===== src/rtl/isa_pkg.sv =====
// Shared ISA definitions: opcode constants, opcode legality check, loader states and error codes.
// Used by the instruction loader and the control unit.
package isa_pkg;

    typedef logic [5:0] opcode_t;

    localparam opcode_t OP_ADD  = 6'h00;
    localparam opcode_t OP_SUB  = 6'h01;
    localparam opcode_t OP_MOVE = 6'h21;
    localparam opcode_t OP_HALT = 6'h3F;

    typedef enum logic [2:0] {
        StIdle,
        StLoad,
        StWrite,
        StDone,
        StError
    } loader_state_e;

    localparam logic [1:0] ERR_NONE     = 2'b00;
    localparam logic [1:0] ERR_ILLEGAL  = 2'b01;
    localparam logic [1:0] ERR_OVERFLOW = 2'b10;
    localparam logic [1:0] ERR_TIMEOUT  = 2'b11;

    // Legal set is the contiguous block OP_ADD..OP_MOVE plus the terminator.
    function automatic logic is_legal_opcode(input opcode_t op);
        return (op <= OP_MOVE) || (op == OP_HALT);
    endfunction

endpackage


===== src/rtl/instr_word_assembler.sv =====
// Byte-to-word assembler: big-endian shift register, byte index, word-complete flag and
// the inter-byte idle timeout counter.
module instr_word_assembler #(
    parameter int unsigned TIMEOUT = 1024
) (
    input  logic        clock,
    input  logic        reset,
    input  logic        clear,
    input  logic        loadActive,
    input  logic        byteXfer,
    input  logic [7:0]  inData,
    output logic [31:0] word,
    output logic        wordFull,
    output logic        timeoutHit
);

    localparam int unsigned CntW = $clog2(TIMEOUT + 1);

    logic [1:0]      byteIdxQ, byteIdxD;
    logic [31:0]     wordQ, wordD;
    logic [CntW-1:0] idleCntQ, idleCntD;
    logic            counting;

    // Only a partially received word can time out.
    assign counting   = loadActive && (byteIdxQ != 2'd0) && !byteXfer;
    assign timeoutHit = counting && (idleCntQ == CntW'(TIMEOUT - 1));
    assign wordFull   = byteXfer && (byteIdxQ == 2'd3);
    assign word       = wordQ;

    always_comb begin
        byteIdxD = byteIdxQ;
        wordD    = wordQ;
        idleCntD = idleCntQ;
        if (clear) begin
            byteIdxD = 2'd0;
            idleCntD = '0;
        end else begin
            if (byteXfer) begin
                byteIdxD = byteIdxQ + 2'd1;
                wordD    = {wordQ[23:0], inData};
            end
            idleCntD = counting ? idleCntQ + CntW'(1) : '0;
        end
    end

    always_ff @(posedge clock) begin
        if (reset) begin
            byteIdxQ <= 2'd0;
            wordQ    <= '0;
            idleCntQ <= '0;
        end else begin
            byteIdxQ <= byteIdxD;
            wordQ    <= wordD;
            idleCntQ <= idleCntD;
        end
    end

endmodule


===== src/rtl/instr_loader.sv =====
// Boot-time program loader: streams bytes into 32-bit words, screens opcodes and writes legal
// words to instruction memory, holding the core in reset until the terminator is loaded.
module instr_loader
    import isa_pkg::*;
#(
    parameter int unsigned ADDR_W  = 10,
    parameter int unsigned TIMEOUT = 1024
) (
    input  logic              clock,
    input  logic              reset,
    input  logic              start,
    input  logic [7:0]        in_data,
    input  logic              in_valid,
    output logic              in_ready,
    output logic              imem_we,
    output logic [ADDR_W-1:0] imem_addr,
    output logic [31:0]       imem_wdata,
    output logic              cpu_hold,
    output logic              busy,
    output logic              done,
    output logic              error,
    output logic [1:0]        err_code,
    output logic [ADDR_W:0]   word_count
);

    loader_state_e   stateQ, stateD;
    logic [ADDR_W-1:0] wordPtrQ, wordPtrD;
    logic [ADDR_W:0]   wordCountQ, wordCountD;
    logic [1:0]        errCodeQ, errCodeD;

    logic        startLoad;
    logic        writeEn;
    logic        byteXfer;
    logic [31:0] word;
    logic        wordFull;
    logic        timeoutHit;
    opcode_t     op;

    assign byteXfer = in_valid && in_ready;
    assign op       = word[31:26];

    instr_word_assembler #(
        .TIMEOUT(TIMEOUT)
    ) u_assembler (
        .clock     (clock),
        .reset     (reset),
        .clear     (startLoad),
        .loadActive(stateQ == StLoad),
        .byteXfer  (byteXfer),
        .inData    (in_data),
        .word      (word),
        .wordFull  (wordFull),
        .timeoutHit(timeoutHit)
    );

    always_comb begin
        stateD     = stateQ;
        wordPtrD   = wordPtrQ;
        wordCountD = wordCountQ;
        errCodeD   = errCodeQ;
        startLoad  = 1'b0;
        writeEn    = 1'b0;
        case (stateQ)
            StIdle, StDone, StError: begin
                if (start) begin
                    stateD     = StLoad;
                    wordPtrD   = '0;
                    wordCountD = '0;
                    errCodeD   = ERR_NONE;
                    startLoad  = 1'b1;
                end
            end
            StLoad: begin
                if (wordFull) begin
                    stateD = StWrite;
                end else if (timeoutHit) begin
                    stateD   = StError;
                    errCodeD = ERR_TIMEOUT;
                end
            end
            StWrite: begin
                if (!is_legal_opcode(op)) begin
                    stateD   = StError;
                    errCodeD = ERR_ILLEGAL;
                end else begin
                    writeEn    = 1'b1;
                    wordPtrD   = wordPtrQ + 1'b1;
                    wordCountD = wordCountQ + 1'b1;
                    // The terminator and the last in-range word are still written.
                    if (op == OP_HALT) begin
                        stateD = StDone;
                    end else if (wordPtrQ == {ADDR_W{1'b1}}) begin
                        stateD   = StError;
                        errCodeD = ERR_OVERFLOW;
                    end else begin
                        stateD = StLoad;
                    end
                end
            end
            default: stateD = StIdle;
        endcase
    end

    always_ff @(posedge clock) begin
        if (reset) begin
            stateQ     <= StIdle;
            wordPtrQ   <= '0;
            wordCountQ <= '0;
            errCodeQ   <= ERR_NONE;
        end else begin
            stateQ     <= stateD;
            wordPtrQ   <= wordPtrD;
            wordCountQ <= wordCountD;
            errCodeQ   <= errCodeD;
        end
    end

    assign in_ready   = (stateQ == StLoad);
    assign imem_we    = writeEn;
    assign imem_addr  = wordPtrQ;
    assign imem_wdata = writeEn ? word : 32'h0;
    assign cpu_hold   = (stateQ != StDone);
    assign busy       = (stateQ == StLoad) || (stateQ == StWrite);
    assign done       = (stateQ == StDone);
    assign error      = (stateQ == StError);
    assign err_code   = errCodeQ;
    assign word_count = wordCountQ;

endmodule


===== config.mk =====
export PLATFORM = asap7
export DESIGN_NAME = instr_loader
export DESIGN_NICKNAME = d
export VERILOG_FILES = /design/src/rtl/isa_pkg.sv /design/src/rtl/instr_word_assembler.sv /design/src/rtl/instr_loader.sv
export SDC_FILE = /design/constraint.sdc
export NUM_CORES = 1
export LEC_CHECK = 0
export ABC_CLOCK_PERIOD_IN_PS = 300
export BUFFER_PORTS_ARGS = -buffer_cell BUFx4_ASAP7_75t_R
export CORE_MARGIN = 2
export CORE_UTILIZATION = 51
export CORNER = TC
export CTS_CLUSTER_SIZE = 12
export DETAILED_ROUTE_END_ITERATION = 10
export PLACE_DENSITY = 0.78
export SYNTH_ARGS = -nofsm -noshare
export SYNTH_HDL_FRONTEND = slang
export SYNTH_SLANG_ARGS = --single-unit

===== constraint.sdc =====
# times in ps, capacitances in fF
create_clock -name clock -period 300 [get_ports clock]
set_input_delay 15 -clock clock [delete_from_list [all_inputs] [get_ports clock]]
set_output_delay 15 -clock clock [all_outputs]
set_load 2 [all_outputs]

Word level (Yosys, flattened, before mapping)
Index checks and enable logic that the tools add are counted.
- logic and storage cells: 74
- register bits after elaboration: 71
- memory bits (read-only): 0
- latch bits: 0
- memories kept: 0
- input port bits: 12
- RAM bits: 0
- reductions and logical operators: 19
- shift-type cells: 0
- div/mod/pow operators: 0
- bitwise logic cells: 2
- multipliers: 0
- equality and inequality tests: 16
- $lt $le $gt $ge: 1
- add/sub/neg operators: 4
- muxes and demuxes: 25
- operators by type and width (cell ; count):
    $mux 32 ; 1
    $add 11x1->11 const B ; 2
    $mux 11 ; 2
    $pmux 11 s2 ; 1
    $mux 10 ; 2
    $pmux 10 s2 ; 1
    $mux 3 ; 6
    $mux 2 ; 6
    $eq 11x10->1 const B ; 1
    $add 10x1->10 const B ; 1
    $eq 10x10->1 const B ; 1
    $pmux 3 s3 ; 1
    $eq 3x2->1 const B ; 2
    $eq 6x6->1 const B ; 1
    $le 6x6->1 const B ; 1
    $ne 2x2->1 const B ; 3
    $ne 3x3->1 const B ; 2
    $pmux 2 s3 ; 1
    $reduce_and 6->1 ; 1
    $reduce_or 3->1 ; 2
    $logic_and 1x1->1 ; 5
    $mux 1 ; 4
    $reduce_and 2->1 ; 2
    $reduce_bool 2->1 ; 2
    other kinds (14) ; 16

Longest topological paths before layout
Gate-level depths: netlist of the first run.
- word-level depth: 8
- gate-level depth with buffers: 8
- gate-level depth less buffers: 7

Cells and area by module
A second synthesis of the first run with hierarchy kept.
- cell total of the unflattened synthesis: 460
- area, all modules: 55.550 µm²
- modules (own cells, without submodules) (module ; cells each ; times used ; area each (µm²)):
    instr_loader ; 260 ; 1 ; 29.291
    instr_word_assembler ; 200 ; 1 ; 26.259

Worst setup path before layout of the first run
No wires, ideal clock.
- path kind: reg2reg
- start point: register wordPtrQ[0], in the netlist imem_addr[0]
- end point: register errCodeQ[1], in the netlist err_code[1]
- slack: -16.1 ps
- cell stages (with the launch flop): 7
- required time: 279.8 ps
- path buffers: 0
- arrival time: 295.9 ps
- cells stage by stage: DFFHQNx1 -> OR4x1 -> OR4x1 -> OR5x1 -> AND2x2 -> OR3x1 -> AOI211x1
- word-level cells in the longest chain between the ends: 3
- RTL lines (what ; line ; source):
    from (decl) ; instr_loader.sv:27 ; logic [ADDR_W-1:0] wordPtrQ, wordPtrD;
    from (signal assigned) ; instr_loader.sv:112 ; wordPtrQ <= wordPtrD;
    $eq 10x10->1 ; instr_loader.sv:92 ; end else if (wordPtrQ == {ADDR_W{1'b1}}) begin
    $ne 3x3->1 (no line) ; - ;
    $reduce_and 6->1 (no line) ; - ;
    to (signal assigned) ; instr_loader.sv:114 ; errCodeQ <= errCodeD;
    to (decl) ; instr_loader.sv:29 ; logic [1:0] errCodeQ, errCodeD;
Every way passes these cells.
A chain may end at the register's enable or synchronous reset.

Worst setup path after layout of the first run
- start point: register u_assembler.wordQ[26], in the netlist u_assembler.word[26]
- end point: register wordCountQ[9], in the netlist word_count[9]
- word-level cells in the longest chain between the ends: 4
- RTL lines (what ; line ; source):
    from (decl) ; instr_word_assembler.sv:20 ; logic [31:0] wordQ, wordD;
    from (signal assigned) ; instr_word_assembler.sv:53 ; wordQ <= wordD;
    $le 6x6->1 / $eq 6x6->1 (equally long branches) ; isa_pkg.sv:27 ; return (op <= OP_MOVE) || (op == OP_HALT);
    $logic_or 1x1->1 * ; isa_pkg.sv:27 ;
    $ne 2x2->1 (no line) * ; - ;
    $reduce_and 3->1 (no line) * ; - ;
    to (signal assigned) ; instr_loader.sv:113 ; wordCountQ <= wordCountD;
    to (decl) ; instr_loader.sv:28 ; logic [ADDR_W:0] wordCountQ, wordCountD;
Every way passes the cells marked *; elsewhere a longest branch is shown, timed or not.

==> impl_metrics.ini, run 1 <==
[drt]
wirelength_um = 1096
wl_m2_um = 390
ant_nets = 0
m4WireLength_um = 126
drcViolationCount = 0
wire_per_inst_um = 1.809
m3_wirelength_um = 539
drt-initial-drc-count = 125
vias_per_cell = 6.391
via_count = 3873
firstDrtPassIters = 4

[final_layout]
syn2layout_area_growth_pct = 29.08
final_cells = 606
design_area_um2 = 65.04
nFillCells = 506
antennaDiodeCount = 0
nNetsFinal = 541
layout-drive-gt1-share_pct = 46.82

[setup_path]
worst_ep_required_time_ps = 365
crit_arrival_ps = 406
path_class = flip-flop to flip-flop
worst_setup_path_end_kind = flip-flop
start_kind = flip-flop
critPathMaxFanout = 8

[timing]
tns_ps = -1517
layout_setup_ws_ps = -40.83
fin_crit_sh_pct = 113.6
clock_skew_ps = 6.199
clock.fmax_mhz = 2934
worst_pin_slew_ps = 117.8
post-route-min-period_ps = 340.8
maxSlewViolCount = 0
slew_headroom_pct = 63.17
setup_viol = 53
hold_viol = 0
grt_setup_unrepaired = true

[floorplan]
die_h_um = 13.94
core_um2 = 96.05
start_util_pct = 52.46
io_pins = 73
die_area_um2 = 194.3
rows = 36
die_x_um = 13.94

[clocking]
clk_pin_slew_ps = 37
cts_sinks = 71
htreeDepth = 3
cts_tree = built
clock_latency_ps = 65
numCtsBuffers = 9
root_buffer = BUFx2
clock_path_buffers = 2

[synthesis]
syn_avg_cell_area_um2 = 0.1226
synth.distinct_cells = 29
yosysTopAreaCellShare_pct = 41.09
ys_warn_count = 1
synthCells = 411
synth-seq-cells = 71
synth_nets = 423
syn_area_um2 = 50.39
synth_area_leaders = DFFHQNx1 (41%), OA211x2 (9.7%), NAND2x1 (8.3%)
seq_area_frac_synth_pct = 41.09
yosys.area.top_type = DFFHQNx1

[placed_design]
portBuffers = 72
dp.cells = 562
place_area_um2 = 60.74
hpwl_um = 786.4
finalWeightedCongestion = 0.5480

[job]
cap_violations = 0

[run_status]
status = finished with violations
violations = negative setup slack

[hold_path]
min_path_type = input pin to flip-flop

[pwr]
cellPowerDensity_mw_per_mm2 = 8721
ir_drop_mv = 3.280
p_leak_nw = 71.79

[global_routing]
grt_overflow = 0
grt_pass1_wl_um = 1741
grt_max_degree = 67
grt_use_total_pct = 6.782
grt_pass1_vias = 3706
-- metal layers --
layer	GRT usage, %	share of wire [%]	vias up
M5	2.017	3.6	0
M3	13.79	49	220
M2	13.73	36	2008
M4	3.432	11	53
M7	0	0	-
M6	0	0	0
M1	-	-	1592
-- placed cells by master (no fill, tap or decap), types with 16 or more instances in the layout --
| master | synthesis | routed |
|---|---|---|
| AO21x1 | 16 | 16 |
| OR3x1 | 19 | 18 |
| NOR2x1 | 21 | 21 |
| INVx1 | 60 | 60 |
| AND2x2 | 34 | 34 |
| BUFx4 | 0 | 71 |
| BUFx2 | 18 | 30 |
| AND3x1 | 20 | 20 |
| DFFHQNx1 | 71 | 71 |
| OA211x2 | 42 | 42 |
| BUFx3 | 3 | 32 |
| NAND2x1 | 48 | 47 |
-- flip-flops by register name, summed over array words and instances, names as in the netlist --
| name | cells |
|---|---|
| stateQ | 3 |
| u_assembler.byteIdxQ | 2 |
| u_assembler.idleCntQ | 11 |
| u_assembler.word | 32 |
| word_count | 11 |
| imem_addr | 10 |
| err_code | 2 |
-- worst paths after layout --
check | slack [ps] | end | startpoint | depth (start not counted)
max | -41 | word_count[9] | u_assembler.word[26] | 8
min | 14 | word_count[4] | reset | 5
max reg2reg | -41 | word_count[9] | u_assembler.word[26] | 8
min reg2reg | 60 | err_code[1] | err_code[1] | 1
-- layout make-up --
type	instances	area, um2	area share, %
clock inverter	3	0.2479	0.3811
inverter	61	2.814	4.326
timing repair inverter	1	0.1458	0.2242
tap	72	2.100	3.228
clock buffer	13	1.487	2.286
timing repair buffer	127	12.06	18.54
sequential	71	20.70	31.83
multi-input combinational	258	25.49	39.18
-- worst max-delay path, cell delays in order (launching register included) --
cell and delay [ps]:
DFFHQNx1 59, OR5x1 54, OA211x2 42, OR2x6 38, BUFx3 24, BUFx6f 20, OR3x2 42, OA211x2 35
AO21x1 22
-- cells in the mapped netlist (all sizes together) --
cell type	n
NOR2	21
AND5	1
AO221	1
AOI21	5
OR4	10
OR2	10
OAI21	8
NAND2	48
OR5	3
XOR2	2
AND3	20
AND2	35
XNOR2	3
AO22	1
INV	61
OA211	42
BUF	22
OR3	19
OA21	9
AO21	17
DFFHQN	71
AOI211	1
NOR3	1
-- metrics by stage --
step | hold WS, ps | utilization, % | power [mW] | worst slack (ps)
finish | 13.84 | 67.71 | 0.5672 | -40.83
global route | 10.06 | 67.71 | 0.5807 | -51.04
CTS | 0.1912 | 67.23 | 0.5661 | -36.53
detailed placement | 50.12 | 63.24 | 0.3795 | 4.242
global placement | 49.66 | 63.24 | 0.3790 | 8.043
floorplan | 25.91 | - | 0.3644 | -14.62
-- where the power goes --
group	internal, mW	switching [mW]
clock network	0.0909	0.104
logic	0.0363	0.0358
registers	0.293	0.00730
-- repair_timing --
item	in CTS	in global routing
hold buffers	18	2
cloned	1	1
setup buffers	5	1
endpoints found under the setup margin	36	53
pin swaps	3	1
hold endpoints to repair	18	2
resized for setup	10	5
-- logic make-up after synthesis --
group                  Yosys count  synth area share, %
AO/OA/AOI/OAI                   84                18.43
XOR/XNOR                         5                1.591
buffers and inverters           83                8.767
flip-flops                      71                41.09
AND/OR/NAND/NOR                168                30.12
Note: power is estimated with default switching activity, not from simulation.
==> run 2: changes to the inputs <==
--- a/config.mk
+++ b/config.mk
@@ -5,6 +5,7 @@
 export SDC_FILE = /design/constraint.sdc
 export NUM_CORES = 1
 export LEC_CHECK = 0
+export ABC_AREA = 1
 export ABC_CLOCK_PERIOD_IN_PS = 300
 export BUFFER_PORTS_ARGS = -buffer_cell BUFx4_ASAP7_75t_R
 export CORE_MARGIN = 2
==> run 2 against run 1 <==
Compared with the run above:
- sequential power increased by 40%
- core utilization increased by 1.9 points
- maximum frequency increased by 9.8%
- highest routed layer unchanged
- largest power group is now combinational logic
- die area increased by 5.3%
- the run still ends with negative setup slack unresolved
- first-iteration DRC count decreased by 68%
- global-route usage decreased by 0.12 points
- clock skew about the same
- critical path depth decreased by 1
==> impl_metrics.ini, run 2 <==
[setup_path]
start_kind = flip-flop
cpMostUsedCell = NOR2x1
worst_setup_path_end_kind = output port
critPathMaxFanout = 7
path_buf_inv = 3
slowest_delay_ps = 74
path_cells = NOR2x1 > NAND3x1 > AOI21x1 > INVx4 > BUFx6f > NOR2x1 > BUFx4f
worst_ep_required_time_ps = 285
crit_arrival_ps = 295
cp_slowest_cell = DFFHQNx1
cp_top_family = buffers and inverters
path_class = flip-flop to output port

[final_layout]
syn2layout_area_growth_pct = 30.92
layout-drive-gt1-share_pct = 40.57
nNetsFinal = 564
antennaDiodeCount = 0
layout_commonest_cell = DFFHQNx1
nFillCells = 496
largest_register_ffs = 32
seqCellArea_um2 = 20.70
multi_input_area_um2 = 30.22
final_cells = 631
final_cell_mix = DFFHQNx1 (71), INVx1 (49), NOR2x1 (47), AOI21x1 (42)

[floorplan]
core_um2 = 102.0
die_area_um2 = 204.7
io_pins = 73
rows = 37
die_h_um = 14.31
start_util_pct = 53.14
die_x_um = 14.31

[timing]
slew_headroom_pct = 71.53
setup_viol = 34
clock.fmax_mhz = 3223
worst_pin_slew_ps = 91.10
holdWs_ps = 3.637
clock_skew_ps = 6.175
maxSlewViolCount = 0
post-route-min-period_ps = 310.3
grt_setup_unrepaired = true
fin_crit_sh_pct = 103.4
hold_viol = 0
layout_setup_ws_ps = -10.29

[synthesis]
synthCells = 437
syn_area_um2 = 54.18
synth_area_leaders = DFFHQNx1 (38%), NOR2x1 (11%), AOI21x1 (9.0%)
synth.distinct_cells = 28
synth_ff_type = DFFHQNx1
yosysTopAreaCellShare_pct = 38.21
yosys.area.top_type = DFFHQNx1
synth_nets = 449
synth.most_common_cell = DFFHQNx1
ys_warn_count = 1
syn_avg_cell_area_um2 = 0.1240
async_reset_ff_share_pct = 0
synth_commonest_cells = DFFHQNx1 (71), NOR2x1 (66), INVx1 (51), AOI21x1 (42), NAND2x1 (40)
seq_area_frac_synth_pct = 38.21
synth-seq-cells = 71

[run_status]
status = finished with violations
violations = negative setup slack

[global_routing]
grt_pass1_wl_um = 1816
grt_max_degree = 41
grt_pass1_vias = 3734
grt_use_total_pct = 6.661
grt_overflow = 0

[placed_design]
finalWeightedCongestion = 0.5421
portBuffers = 72
hpwl_um = 814.4
dp.cells = 577

[clocking]
clock_latency_ps = 65
clk_pin_slew_ps = 36
htreeDepth = 3
cts_sinks = 71
clock_path_buffers = 2
root_buffer = BUFx2
cts_tree = built
numCtsBuffers = 9

[drt]
drcViolationCount = 0
ant_nets = 0
firstDrtPassIters = 4
via_count = 4046
wirelength_um = 1133
wire_per_inst_um = 1.796
vias_per_cell = 6.412
drt-initial-drc-count = 40

[pwr]
p_leak_nw = 75.41
cellPowerDensity_mw_per_mm2 = 15320
ir_drop_mv = 7.667

[job]
cap_violations = 0

[hold_path]
min_path_type = input pin to flip-flop
[run 2: changes by cell type after synthesis, moves of 12 or more]
| cell | before | now |
|---|---|---|
| NOR2x1 | 21 | 66 |
| AO21x1 | 16 | 39 |
| AND2x2 | 34 | 16 |
| OR3x1 | 19 | 3 |
| OA211x2 | 42 | 9 |
| AOI21x1 | 5 | 42 |
| OA21x2 | 9 | 21 |
[run 2: cells by family after synthesis]
group / Yosys count / synth area share (%)
buf+inv: 77 / 8.450
flops: 71 / 38.21
compound gates: 129 / 25.22
simple gates: 160 / 28.12
[run 2: metal layers]
metal / share of wire, % / global-route usage, % / vias to the layer above / wire length, um
M4: 10 / 2.953 / 49 / 116
M1: - / - / 1636 / -
M2: 40 / 15.10 / 2142 / 454
M7: 0 / 0 / - / 0
M6: 0 / 0 / 0 / 0
M5: 3.1 / 2.188 / 0 / 35
M3: 46 / 12.38 / 219 / 526
[run 2: worst min-delay path: cells and delay by family]
kind	cells	cell delay [ps]
buffers and inverters	1	24
and+or+nand+nor	1	12
AOI/OAI and AO/OA	3	35
[run 2: area by class of cell]
class                   instances  share of cell area, %
inverters                      58                  3.947
repair buffers                122                  19.32
multi-input cells             290                  42.61
flip-flops and latches         71                  29.19
clock inverters                 2                 0.2055
well taps                      74                  3.042
clock buffers                  14                  1.686
[run 2: final timing paths]
check                        from                   end  slack [ps]  depth (start not counted)
min reg2reg  u_assembler.word[21]  u_assembler.word[29]          51                          1
max reg2reg  u_assembler.word[30]          imem_addr[1]          -4                         10
max          u_assembler.word[30]         imem_wdata[9]         -10                          7
min                         start           err_code[0]           4                          5
[run 2: repair_timing]
| action | 4_1_cts | 5_1_grt |
|---|---|---|
| endpoints found under the hold margin | 11 | 4 |
| pin swaps | 5 | 2 |
| hold buffers | 14 | 4 |
| endpoints found under the setup margin | 33 | 64 |
| resized for setup | 86 | 10 |
| setup buffers | 12 | 4 |
| gates cloned | 4 | 0 |
[run 2: through the flow]
step	TNS (ps)	util, %	instance area (um2)	total power [mW]	setup WS, ps
finish	-237.9	69.57	70.93	1.087	-10.29
floorplan	0	-	54.18	0.7703	7.388
CTS	-258.3	68.50	69.84	1.073	-10.57
detailed placement	0	61.98	63.19	0.8435	11.60
global route	-665.8	69.57	70.93	1.123	-24.07
global placement	0	61.98	63.19	0.8396	14.96
[run 2: power by group]
group / total, mW / internal [mW] / switching [mW]
clock network: 0.158 / 0.0600 / 0.0979
logic: 0.510 / 0.230 / 0.280
registers: 0.419 / 0.362 / 0.0571
total: 1.09 / 0.652 / 0.435
==> run 3: changes to the inputs <==
--- a/config.mk
+++ b/config.mk
@@ -14,6 +14,7 @@
 export CTS_CLUSTER_SIZE = 12
 export DETAILED_ROUTE_END_ITERATION = 10
 export PLACE_DENSITY = 0.78
+export SKIP_CTS_REPAIR_TIMING = 1
 export SYNTH_ARGS = -nofsm -noshare
 export SYNTH_HDL_FRONTEND = slang
 export SYNTH_SLANG_ARGS = --single-unit
==> run 3 against run 2 <==
Compared with the run above:
- the run still ends with negative setup slack unresolved
- final cell count up 0.16%
- maximum frequency fell by 1.7%
- sequential share of layout area grew 0.26 points
- setup slack worse by 5.4 ps
- via count is 0.27% lower
- critical endpoint is now imem_wdata[19]
==> impl_metrics.ini, run 3 (synthesis results as in run 2) <==
[run_status]
status = finished with violations
violations = negative setup slack

[timing]
slew_headroom_pct = 71.34
grt_setup_unrepaired = true
clock.fmax_mhz = 3168
hold_viol = 0
worst_pin_slew_ps = 91.72
setup_viol = 31
clock_skew_ps = 6.359
post-route-min-period_ps = 315.7
fin_crit_sh_pct = 105.2
layout_setup_ws_ps = -15.67
tns_ps = -398.0
maxSlewViolCount = 0

[clocking]
clock_path_buffers = 2
clk_pin_slew_ps = 36
numCtsBuffers = 9
cts_sinks = 71
cts_tree = built
root_buffer = BUFx2
clock_latency_ps = 64
htreeDepth = 3

[drt]
m4WireLength_um = 122
wl_m2_um = 433
firstDrtPassIters = 2
ant_nets = 0
via_count = 4035
m3_wirelength_um = 520
drcViolationCount = 0
wire_per_inst_um = 1.764
wirelength_um = 1115
vias_per_cell = 6.384
drt-initial-drc-count = 71

[setup_path]
reg2regPathDepth = 10
r2r_setup_slack_ps = 9
crit_arrival_ps = 301
endpoint = imem_wdata[19]
rr_startpoint = stateQ[1]
start_kind = flip-flop
worst_setup_path_end_kind = output port
worst_ep_required_time_ps = 285
path_class = flip-flop to output port
r2r-end = imem_addr[1]
critPathMaxFanout = 8
cp-startpoint = stateQ[1]

[global_routing]
grt_pass1_wl_um = 1729
grt_max_degree = 41
grt_overflow = 0
grt_pass1_vias = 3578
grt_use_total_pct = 6.334

[final_layout]
multi_input_area_um2 = 29.98
final_cells = 632
layout_commonest_cell = DFFHQNx1
nFillCells = 510
antennaDiodeCount = 0
syn2layout_area_growth_pct = 29.76
layout-drive-gt1-share_pct = 39.78
largest_register_ffs = 32
seqCellArea_um2 = 20.70
final_cell_mix = DFFHQNx1 (71), INVx1 (50), NOR2x1 (49), AOI21x1 (42), NAND2x1 (41)
nNetsFinal = 565

[floorplan]
die_x_um = 14.31
die_area_um2 = 204.7
core_um2 = 102.0
rows = 37
io_pins = 73
start_util_pct = 53.14
die_h_um = 14.31

[pwr]
p_leak_nw = 73.73
netSwitchingPower_mw = 0.4291
p_int_mw = 0.6431
swShare_pct = 40.02
ir_drop_mv = 7.555
p_comb_share_pct = 46.2
seqPwrFrac_pct = 39.1
cellPowerDensity_mw_per_mm2 = 15250
power.share.clock_pct = 14.8
total_power_mw = 1.072

[placed_design]
finalWeightedCongestion = 0.5421
dp.cells = 577
portBuffers = 72
hpwl_um = 814.4

[hold_path]
min_path_type = input pin to flip-flop
hold_depth = 5

[job]
cap_violations = 0
## run 3: area by class of cell
class | count | area share [%]
Timing Repair Buffer | 123 | 18.98
Sequential cell | 71 | 29.45
Inverter | 58 | 3.961
Tap cell | 74 | 3.069
Multi-Input combinational cell | 290 | 42.64
Clock buffer | 14 | 1.701
Clock inverter | 2 | 0.2074
## run 3: routing by layer
metal	part of all wire, %	global-route usage [%]	vias up
M7	0	0	-
M6	0	0	0
M5	3.5	2.208	0
M4	11	3.124	48
M3	47	11.71	216
M2	39	14.03	2133
M1	-	-	1638
## run 3: worst max-delay path, stage by stage (launching register included)
cell and delay [ps]:
DFFHQNx1 69, INVx4 13, AND3x4 29, INVx5 9, AOI21x1 25, INVx4 26, BUFx6f 28, NOR2x1 13
BUFx4f 21
## run 3: worst min-delay path by stage
stage	startpoint	end	slack, ps
after detailed placement	err_code[1]	err_code[1]	53
after global placement	err_code[1]	err_code[1]	53
final	start	err_code[1]	4
after floorplan	in_data[0]	u_assembler.word[0]	34
after global routing	start	err_code[0]	1
after CTS	in_data[3]	u_assembler.word[3]	-18
## run 3: power by group through the flow
stage                     combinational, mW  clock [mW]  sequential (mW)
after floorplan                       0.346           0            0.424
after global placement                0.412           0            0.428
after detailed placement              0.415           0            0.428
after CTS                             0.417       0.159            0.414
after global routing                  0.518       0.168            0.423
final                                 0.495       0.158            0.419
## run 3: metrics by stage
| stage | utilization [%] | setup WS, ps | instance area [um2] | hold slack [ps] |
|---|---|---|---|---|
| 2_1_floorplan | - | 7.388 | 54.18 | 34.40 |
| 6_report | 68.95 | -15.67 | 70.30 | 4.360 |
| 3_5_place_dp | 61.98 | 11.60 | 63.19 | 53.34 |
| 5_1_grt | 68.95 | -29.70 | 70.30 | 1.190 |
| 4_1_cts | 63.29 | -52.13 | 64.53 | -17.81 |
| 3_3_place_gp | 61.98 | 14.96 | 63.19 | 53.32 |
